[src/rtl/refill_pkg.sv]
// Shared types and constants for the miss/refill requester.
package refill_pkg;

    localparam int LINE_W = 64;
    localparam int ADDR_W = 32;

    // Memory works on 8-byte lines, so the low three address bits are dropped.
    localparam logic [ADDR_W-1:0] ALIGN_MASK = 32'hFFFF_FFF8;

    typedef enum logic [2:0] {
        ST_IDLE  = 3'd0,
        ST_WB    = 3'd1,
        ST_DMISS = 3'd2,
        ST_IMISS = 3'd3,
        ST_DRAIN = 3'd4
    } state_e;

    function automatic logic [ADDR_W-1:0] align_addr(input logic [ADDR_W-1:0] a);
        return a & ALIGN_MASK;
    endfunction

endpackage

[src/rtl/refill_timer.sv]
// Loadable up-counter with clear and enable; flags when the count equals term.
module refill_timer #(
    parameter int TO_W = 4
) (
    input  logic            clk,
    input  logic            rst_n,
    input  logic            clr,
    input  logic            load,
    input  logic [TO_W-1:0] load_val,
    input  logic            en,
    input  logic [TO_W-1:0] term,
    output logic            expired
);

    logic [TO_W-1:0] count_reg;

    always_ff @(posedge clk or negedge rst_n) begin
        if (!rst_n) begin
            count_reg <= '0;
        end else if (load) begin
            count_reg <= load_val;
        end else if (clr) begin
            count_reg <= '0;
        end else if (en) begin
            count_reg <= count_reg + TO_W'(1);
        end
    end

    assign expired = (count_reg == term);

endmodule

[src/rtl/refill_ctrl.sv]
// Arbitrates I/D cache misses onto the backing memory, with optional dirty
// writeback before a D refill and timeout recovery for lost fills.
module refill_ctrl
    import refill_pkg::*;
#(
    parameter int TIMEOUT = 15,
    parameter int TO_W    = 4,
    parameter int DRAIN   = 4
) (
    input  logic              clk,
    input  logic              rst_n,
    input  logic              ic_req,
    input  logic [ADDR_W-1:0] ic_addr,
    output logic              ic_ack,
    output logic [LINE_W-1:0] ic_data,
    input  logic              dc_req,
    input  logic [ADDR_W-1:0] dc_addr,
    input  logic              dc_wb,
    input  logic [ADDR_W-1:0] dc_wb_addr,
    input  logic [LINE_W-1:0] dc_wb_data,
    output logic              dc_ack,
    output logic [LINE_W-1:0] dc_data,
    output logic              err,
    output logic [ADDR_W-1:0] mem_iaddr,
    output logic [ADDR_W-1:0] mem_daddr,
    output logic              mem_imiss,
    output logic              mem_dmiss,
    input  logic [LINE_W-1:0] mem_data,
    input  logic              mem_ifill,
    input  logic              mem_dfill,
    output logic              mem_we,
    output logic [ADDR_W-1:0] mem_addr_in,
    output logic [LINE_W-1:0] mem_data_in
);

    localparam logic [TO_W-1:0] TMO_TERM   = TO_W'(TIMEOUT);
    localparam logic [TO_W-1:0] DRAIN_TERM = TO_W'(DRAIN);
    localparam logic [TO_W-1:0] TMR_ONE    = TO_W'(1);

    state_e state_reg, state_next;

    logic              ic_ack_reg, dc_ack_reg, err_reg;
    logic              mem_imiss_reg, mem_dmiss_reg, mem_we_reg;
    logic [LINE_W-1:0] ic_data_reg, dc_data_reg, mem_data_in_reg;
    logic [ADDR_W-1:0] mem_iaddr_reg, mem_daddr_reg, mem_addr_in_reg;

    logic              take_wb, take_d, take_i;
    logic              fill_d, fill_i, timeout;
    logic              tmr_clr, tmr_load, tmr_en, tmr_expired;
    logic [TO_W-1:0]   tmr_term;

    // One counter serves both the miss timeout and the post-timeout drain;
    // loading 1 on entry makes the count equal the number of cycles spent.
    refill_timer #(.TO_W(TO_W)) u_timer (
        .clk      (clk),
        .rst_n    (rst_n),
        .clr      (tmr_clr),
        .load     (tmr_load),
        .load_val (TMR_ONE),
        .en       (tmr_en),
        .term     (tmr_term),
        .expired  (tmr_expired)
    );

    always_comb begin
        state_next = state_reg;
        take_wb    = 1'b0;
        take_d     = 1'b0;
        take_i     = 1'b0;
        fill_d     = 1'b0;
        fill_i     = 1'b0;
        timeout    = 1'b0;
        tmr_clr    = 1'b0;
        tmr_load   = 1'b0;
        tmr_en     = 1'b0;
        tmr_term   = TMO_TERM;
        case (state_reg)
            ST_IDLE: begin
                tmr_clr = 1'b1;
                // The side being acked still holds req this cycle; skip it.
                if (dc_req && !dc_ack_reg) begin
                    tmr_load = 1'b1;
                    if (dc_wb) begin
                        take_wb    = 1'b1;
                        state_next = ST_WB;
                    end else begin
                        take_d     = 1'b1;
                        state_next = ST_DMISS;
                    end
                end else if (ic_req && !ic_ack_reg) begin
                    tmr_load   = 1'b1;
                    take_i     = 1'b1;
                    state_next = ST_IMISS;
                end
            end
            ST_WB: begin
                tmr_load   = 1'b1;
                take_d     = 1'b1;
                state_next = ST_DMISS;
            end
            ST_DMISS: begin
                tmr_en = 1'b1;
                if (mem_dfill) begin
                    fill_d     = 1'b1;
                    state_next = ST_IDLE;
                end else if (tmr_expired) begin
                    timeout    = 1'b1;
                    tmr_load   = 1'b1;
                    state_next = ST_DRAIN;
                end
            end
            ST_IMISS: begin
                tmr_en = 1'b1;
                if (mem_ifill) begin
                    fill_i     = 1'b1;
                    state_next = ST_IDLE;
                end else if (tmr_expired) begin
                    timeout    = 1'b1;
                    tmr_load   = 1'b1;
                    state_next = ST_DRAIN;
                end
            end
            ST_DRAIN: begin
                tmr_en   = 1'b1;
                tmr_term = DRAIN_TERM;
                if (tmr_expired) begin
                    state_next = ST_IDLE;
                end
            end
            default: begin
                state_next = ST_IDLE;
            end
        endcase
    end

    always_ff @(posedge clk or negedge rst_n) begin
        if (!rst_n) begin
            state_reg       <= ST_IDLE;
            ic_ack_reg      <= 1'b0;
            dc_ack_reg      <= 1'b0;
            err_reg         <= 1'b0;
            mem_imiss_reg   <= 1'b0;
            mem_dmiss_reg   <= 1'b0;
            mem_we_reg      <= 1'b0;
            ic_data_reg     <= '0;
            dc_data_reg     <= '0;
            mem_data_in_reg <= '0;
            mem_iaddr_reg   <= '0;
            mem_daddr_reg   <= '0;
            mem_addr_in_reg <= '0;
        end else begin
            state_reg     <= state_next;
            ic_ack_reg    <= fill_i;
            dc_ack_reg    <= fill_d;
            err_reg       <= timeout;
            // Miss lines follow the next state, so they drop on the fill edge.
            mem_imiss_reg <= (state_next == ST_IMISS);
            mem_dmiss_reg <= (state_next == ST_DMISS);
            mem_we_reg    <= take_wb;
            if (fill_i) begin
                ic_data_reg <= mem_data;
            end
            if (fill_d) begin
                dc_data_reg <= mem_data;
            end
            if (take_i) begin
                mem_iaddr_reg <= align_addr(ic_addr);
            end
            if (take_d) begin
                mem_daddr_reg <= align_addr(dc_addr);
            end
            if (take_wb) begin
                mem_addr_in_reg <= align_addr(dc_wb_addr);
                mem_data_in_reg <= dc_wb_data;
            end
        end
    end

    assign ic_ack      = ic_ack_reg;
    assign ic_data     = ic_data_reg;
    assign dc_ack      = dc_ack_reg;
    assign dc_data     = dc_data_reg;
    assign err         = err_reg;
    assign mem_iaddr   = mem_iaddr_reg;
    assign mem_daddr   = mem_daddr_reg;
    assign mem_imiss   = mem_imiss_reg;
    assign mem_dmiss   = mem_dmiss_reg;
    assign mem_we      = mem_we_reg;
    assign mem_addr_in = mem_addr_in_reg;
    assign mem_data_in = mem_data_in_reg;

endmodule

[config.mk]
export PLATFORM = asap7
export DESIGN_NAME = refill_ctrl
export DESIGN_NICKNAME = d
export VERILOG_FILES = /design/src/rtl/refill_pkg.sv /design/src/rtl/refill_timer.sv /design/src/rtl/refill_ctrl.sv
export SDC_FILE = /design/constraint.sdc
export NUM_CORES = 1
export LEC_CHECK = 0
export BUFFER_PORTS_ARGS = -buffer_cell BUFx3_ASAP7_75t_R
export CAP_MARGIN = 0
export CORE_MARGIN = 1
export CORE_UTILIZATION = 55
export CORNER = TC
export DETAILED_ROUTE_END_ITERATION = 6
export GPL_TIMING_DRIVEN = 0
export PLACE_DENSITY = 0.87
export SLEW_MARGIN = 20
export SYNTH_ARGS = -nofsm -noshare
export SYNTH_HDL_FRONTEND = slang
export SYNTH_HIERARCHICAL = 1
export SYNTH_MINIMUM_KEEP_SIZE = 0
export SYNTH_SLANG_ARGS = --single-unit
[constraint.sdc]
# times in ps, capacitances in fF
create_clock -name clk -period 970 [get_ports clk]
set_clock_uncertainty 20 [all_clocks]
set_input_delay 48.5 -clock clk [delete_from_list [all_inputs] [get_ports clk]]
set_output_delay 48.5 -clock clk [all_outputs]
set_load 10 [all_outputs]
==> run metrics, run 1 <==
outcome=finished clean; most frequent cells in the layout=745 x BUFx2, 529 x BUFx3, 297 x INVx1, 294 x TIEHIx1, 292 x DFFASRHQNx1; worst slew margin relative to its limit=0.361; largest net degree at the start of global routing=between 100 and 150; length of routed M4 wiring=1.63 mm; full die area=423 µm²; FF-to-FF path depth=11; Worst VDD drop=2.58 mV; Clock Latency Late Sink=93 ps; Clock Sinks=~290; IO Count=525; CP bufs+invs=5; Cells after DPL=2238; Worst EP arrival=roughly 430 ps; Area Overhead vs Synth=64.8%; diode count=0; HPWL Detailed=3.86 mm; Critical Path Source=state_reg[2]$_DFF_PN0_; number of library cell types mapped by synthesis=35; post-route setup TNS=0 ps; CTS Hold Buffers Added=460; Worst-path clk slew=~18 ps; Pre-Repair DR Iteration Count=5; final routed DRC violation total=0; RSZ-0062 raised after global routing=false; most frequent CP cell=INVx1; max incr delay on CP=67 ps; worst reg2reg setup slack=590 ps; H-Tree Depth=2; minimum clock period=around 380 ps; Setup crit end kind=flop; CP max FO=10; post-route cell area=approximately 310 µm²; WL final=~8.3 mm; worst path cell trace=BUFx4f > INVx2 > AND3x1 > INVx1 > XOR2x2 > AND4x1 > INVx1 > AND5x1 > AO21x1 > BUFx3 > AOI21x1; Max-cap violations=0; placer congestion estimate=0.601; crit path max-delay cell type=DFFASRHQNx1; IO Port Bufs=506; number of CTS-inserted buffers=35; Detailed Route Iter0 Violations=about 500; Peak Freq=~2600 MHz; commonest non-fill, non-tap cell in the layout=BUFx2; Routed Antenna Nets=0; sequential share of the synthesized area=0.583; Filler Cells Inserted=832; Finished Layout Cells=3001; Die Span X=between 20 and 25 µm; leakage=246 nW; period utilisation layout=0.392; vias in the first global route=17560; Reg-to-Reg End=mem_dmiss$_DFF_PN0_; CTS tree=built; Slew Limit Fails=0; crit path launch type=flop; M2 Wirelength=1.89 mm; CP top delay family=buffers and inverters; vias=21124; placed cell areas=252 µm²; P per Cell Area=8570 nW/µm²; Core Util, Final=0.920; Initial Util=0.558; RR Startpoint=state_reg[2]$_DFF_PN0_; Post CTS Setup Buffer Count=0; final setup fails=0; final hold slack=1.24 ps; Final Hold Vio Count=0; GRT overflow=0; kind of critical path=reg2reg; root buffer cell=BUFx4; Core Footprint=340 µm²; Slew @ Worst Pin=205 ps; Die Height=20.6 µm; flops & latches, synth=292; Min-Delay Endpoint=mem_data_in[54]$_DFFE_PN0P_; first-pass GRT wire length=10.2 mm; Synth Cell Area=190 µm²; # rows=68; Synth Instances=1291; gr usage total=0.192; HP Class=in2reg; Crit path required time=1022 ps; nets=3073; HP Start=dc_wb_data[54]; Worst Hold Path Cells=5; wire per inst=2.76 µm; Synthesis Warnings=33; M3 routed wirelength=approximately 4.2 mm; share of layout cells above drive strength 1=0.534; buffer depth of the longest clock path=3; DR vias/cell=7.04; syn avg cell area=0.147 µm²
==> power by group <==
part	switching (W)	total [W]	internal, W
Combinational	0.00108	0.00168	0.000596
Clock	0.000134	0.000309	0.000175
Sequential	0.000108	0.000693	0.000585
Total	0.00132	0.00268	0.00136
==> layer usage <==
layer  part of all wire  global-route usage  vias up
M1                    -                   -     6732
M4                 0.20              0.0979      525
M6              0.00048                   0        4
M2                 0.23               0.366    10592
M5                0.066              0.0737       10
M3                 0.51               0.407     3261
M7               0.0013                   0        -
==> metrics by stage <==
step	power, W	setup WS, ps
6_report	0.00268	590
5_1_grt	0.00271	579
4_1_cts	0.00255	598
3_5_place_dp	0.00216	600
3_3_place_gp	0.00214	536
2_1_floorplan	0.00179	619
==> synth_stat cells, drive strengths merged <==
cell type,number,share of area
OAI21,30,0.018
NOR2,95,0.044
OR5,1,0.00061
AO21,253,0.12
OR2,2,0.00092
INV,299,0.069
TIEHI,2,0.00046
TIELO,1,0.00023
OR3,1,0.00046
NAND2,38,0.018
AND4,3,0.0016
AND3,97,0.045
AO31,2,0.0025
AND2,69,0.032
BUF,85,0.047
OR4,2,0.0012
XOR2,4,0.0034
AO32,6,0.0037
AOI21,1,0.00061
OA21,5,0.0027
AND5,1,0.00061
AOI22,1,0.00077
OA211,1,0.00061
DFFASRHQN,292,0.58
==> worst max-delay path by stage <==
stage,to,slack (ps),depth (start not counted)
2_1_floorplan,mem_dmiss$_DFF_PN0_,619,11
3_5_place_dp,mem_dmiss$_DFF_PN0_,600,11
3_3_place_gp,dc_data[23]$_DFFE_PN0P_,536,1
5_1_grt,mem_dmiss$_DFF_PN0_,579,11
4_1_cts,mem_dmiss$_DFF_PN0_,598,11
6_report,mem_dmiss$_DFF_PN0_,590,11
==> cell type report <==
| class | instances | area [µm²] | area share |
|---|---|---|---|
| plain buffers | 85 | 8.89 | 0.0284 |
| clock buffers | 60 | 9.10 | 0.0291 |
| inverters | 299 | 13.1 | 0.0420 |
| multi-input cells | 612 | 56.9 | 0.182 |
| flip-flops and latches | 292 | 111 | 0.354 |
| well taps | 136 | 3.97 | 0.0127 |
| tie cells | 306 | 13.4 | 0.0428 |
| repair buffers | 1211 | 96.6 | 0.309 |
==> tightest hold or removal path: stages <==
cell and delay, ps:
BUFx2 16, BUFx3 16, BUFx2 17, AND3x1 14, AO21x1 19
==> logic make-up after synthesis <==
kind of cell              share of synthesized area
DFF                                           0.583
xor gates and xnor gates                    0.00338
and+or+nand+nor                               0.144
AOI/OAI and AO/OA                             0.152
buffers and inverters                         0.116
other                                      0.000691
(Power assumes the default switching activity.)
==> run 2, diff against run 1 <==
Settings changed: CORE_UTILIZATION 55 to 47, PLACE_DENSITY 0.87 to 0.79.
Clock period 970 ps to 340 ps, I/O delays scaled along.
==> run metrics, run 2 (synthesis gave the netlist of run 1 again) <==
H-Tree Depth=2 (unchanged); FF-to-FF path depth=10 (-1); Critical Path Source=state_reg[0]$_DFF_PN0_; Pre-Repair DR Iteration Count=6 (+1); largest net degree at the start of global routing=113 (+3.7%); Detailed Route Iter0 Violations=518 (+3.2%); length of routed M4 wiring=1.58 mm (-3.3%); Clock Latency Late Sink=99 ps (+5 ps); IO Count=525 (unchanged); M3 routed wirelength=4.22 mm (+0.81%); RSZ-0062 raised after global routing=false; first-pass GRT wire length=9.02 mm (-12%); placer congestion estimate=0.585 (-2.7%); Peak Freq=2970 MHz (+13%); full die area=488 µm² (+15%); crit path launch type=flop; kind of critical path=reg2reg; HP Start=ic_addr[31]; final hold slack=-26.7 ps (-27.9 ps); Worst-path clk slew=17 ps (about the same); CTS tree=built; # rows=74 (+8.8%); Crit path required time=403 ps (-619 ps); vias=22019 (+4.2%); root buffer cell=BUFx4; number of CTS-inserted buffers=35 (unchanged); Slew Limit Fails=0 (unchanged); WL final=8.31 mm (+0.48%); Core Footprint=400 µm² (+18%); buffer depth of the longest clock path=3 (unchanged); gr usage total=0.146 (-0.0463); worst reg2reg setup slack=4 ps (-586 ps); Core Util, Final=0.842 (-0.0777); share of layout cells above drive strength 1=0.582 (+0.0480); nets=3393 (+10%); M2 Wirelength=2.07 mm (+9.4%); most frequent cells in the layout=1059 x BUFx2, 533 x BUFx3, 295 x INVx1, 294 x TIEHIx1, 292 x DFFASRHQNx1; Tot Pwr=0.00780 W (+190%); CP max FO=10 (unchanged); Routed Antenna Nets=0 (unchanged); outcome=finished with violations; worst slew margin relative to its limit=0.340 (-0.0211); leakage=269 nW (+9.6%); DR vias/cell=6.61 (-6.1%); HPWL Detailed=3.83 mm (-0.94%); Max-cap violations=0 (unchanged); IO Port Bufs=506 (unchanged); diode count=0 (unchanged); minimum clock period=336 ps (-44.0 ps); Final Hold Vio Count=26 (+26); Area Overhead vs Synth=77.6%; wire per inst=2.49 µm (-9.5%); commonest non-fill, non-tap cell in the layout=BUFx2; final routed DRC violation total=0 (unchanged); Clock Sinks=292 (unchanged); final setup fails=0 (unchanged); Filler Cells Inserted=1059 (+27%); Slew @ Worst Pin=211 ps (+6.75 ps); Worst EP arrival=399 ps (-33 ps); period utilisation layout=0.989 (+0.597); HP Class=in2reg; violated checks=hold timing; CP endpoint=mem_dmiss$_DFF_PN0_; Die Height=22.1 µm (+7.4%); Worst VDD drop=8.21 mV (+220%); P per Cell Area=23100 nW/µm² (+170%); vias in the first global route=16909 (-3.7%); GRT overflow=0 (unchanged); Die Span X=22.1 µm (+7.4%); Reg-to-Reg End=mem_dmiss$_DFF_PN0_; RR Startpoint=state_reg[0]$_DFF_PN0_; Setup crit end kind=flop; Initial Util=0.474 (-0.0840)
-- run 2: changes by cell type in the layout (fill, tap and decap cells not counted), moves of 2 or more --
cell   change
INVx3      +3
INVx1      -2
BUFx3      +4
BUFx2    +314
-- run 2: area by class of cell --
| type | instances | area, µm² | area share |
|---|---|---|---|
| repair buffers | 1532 | 120 | 0.357 |
| flip-flops and latches | 292 | 111 | 0.328 |
| multi-input cells | 612 | 57.1 | 0.169 |
| tie cells | 306 | 13.4 | 0.0397 |
| inverters | 299 | 13.2 | 0.0391 |
| clock buffers | 58 | 8.95 | 0.0266 |
| plain buffers | 84 | 8.78 | 0.0260 |
| well taps | 148 | 4.32 | 0.0128 |
| clock inverters | 2 | 0.146 | 0.000433 |
-- run 2: worst min-delay path by stage --
stage          slack [ps]                   endpoint  depth (start not counted)
2_1_floorplan         -24           dc_ack$_DFF_PN0_                          0
3_3_place_gp           20   mem_iaddr[3]$_DFFE_PN0P_                          2
3_5_place_dp           14  mem_daddr[17]$_DFFE_PN0P_                          1
4_1_cts               -81   mem_daddr[3]$_DFFE_PN0P_                          3
5_1_grt               -33  mem_iaddr[11]$_DFFE_PN0P_                          5
6_report              -27  mem_iaddr[31]$_DFFE_PN0P_                          5
-- run 2: timing repair --
action                     4_1_cts  5_1_grt
setup endpoints to repair        5        6
hold endpoints to repair       583      205
setup buffers                    2        2
hold buffers                   463      556
pin swaps                        2        2
-- run 2: worst max-delay path: stages, from the launching register on --
cell and delay, ps:
DFFASRHQNx1 60, BUFx6f 26, AND3x4 32, INVx3 10
XOR2x2 33, AND4x2 43, INVx2 13, AND5x1 23
AO21x1 24, BUFx3 22, AOI21x1 12
-- run 2: metal layers --
layer | global-route usage | share of wire
M4 | 0.0746 | 0.19
M2 | 0.296 | 0.25
M3 | 0.301 | 0.51
M5 | 0.0447 | 0.054
M7 | 0 | 0
M6 | 0 | 0
-- run 2: power breakdown --
part	switching (W)	internal [W]
sequential	0.000307	0.00167
combinational	0.00311	0.00183
clock	0.000384	0.000496
-- run 2: metrics by stage --
step           instance area (µm²)  instances  setup TNS [ps]  setup WS, ps
2_1_floorplan                  203       1594               0          3.54
3_3_place_gp                   252       2248          -12047         -62.2
3_5_place_dp                   253       2250           -13.8         -11.1
4_1_cts                        296       2775               0         0.731
5_1_grt                        337       3333               0          1.18
6_report                       337       3333               0          3.69
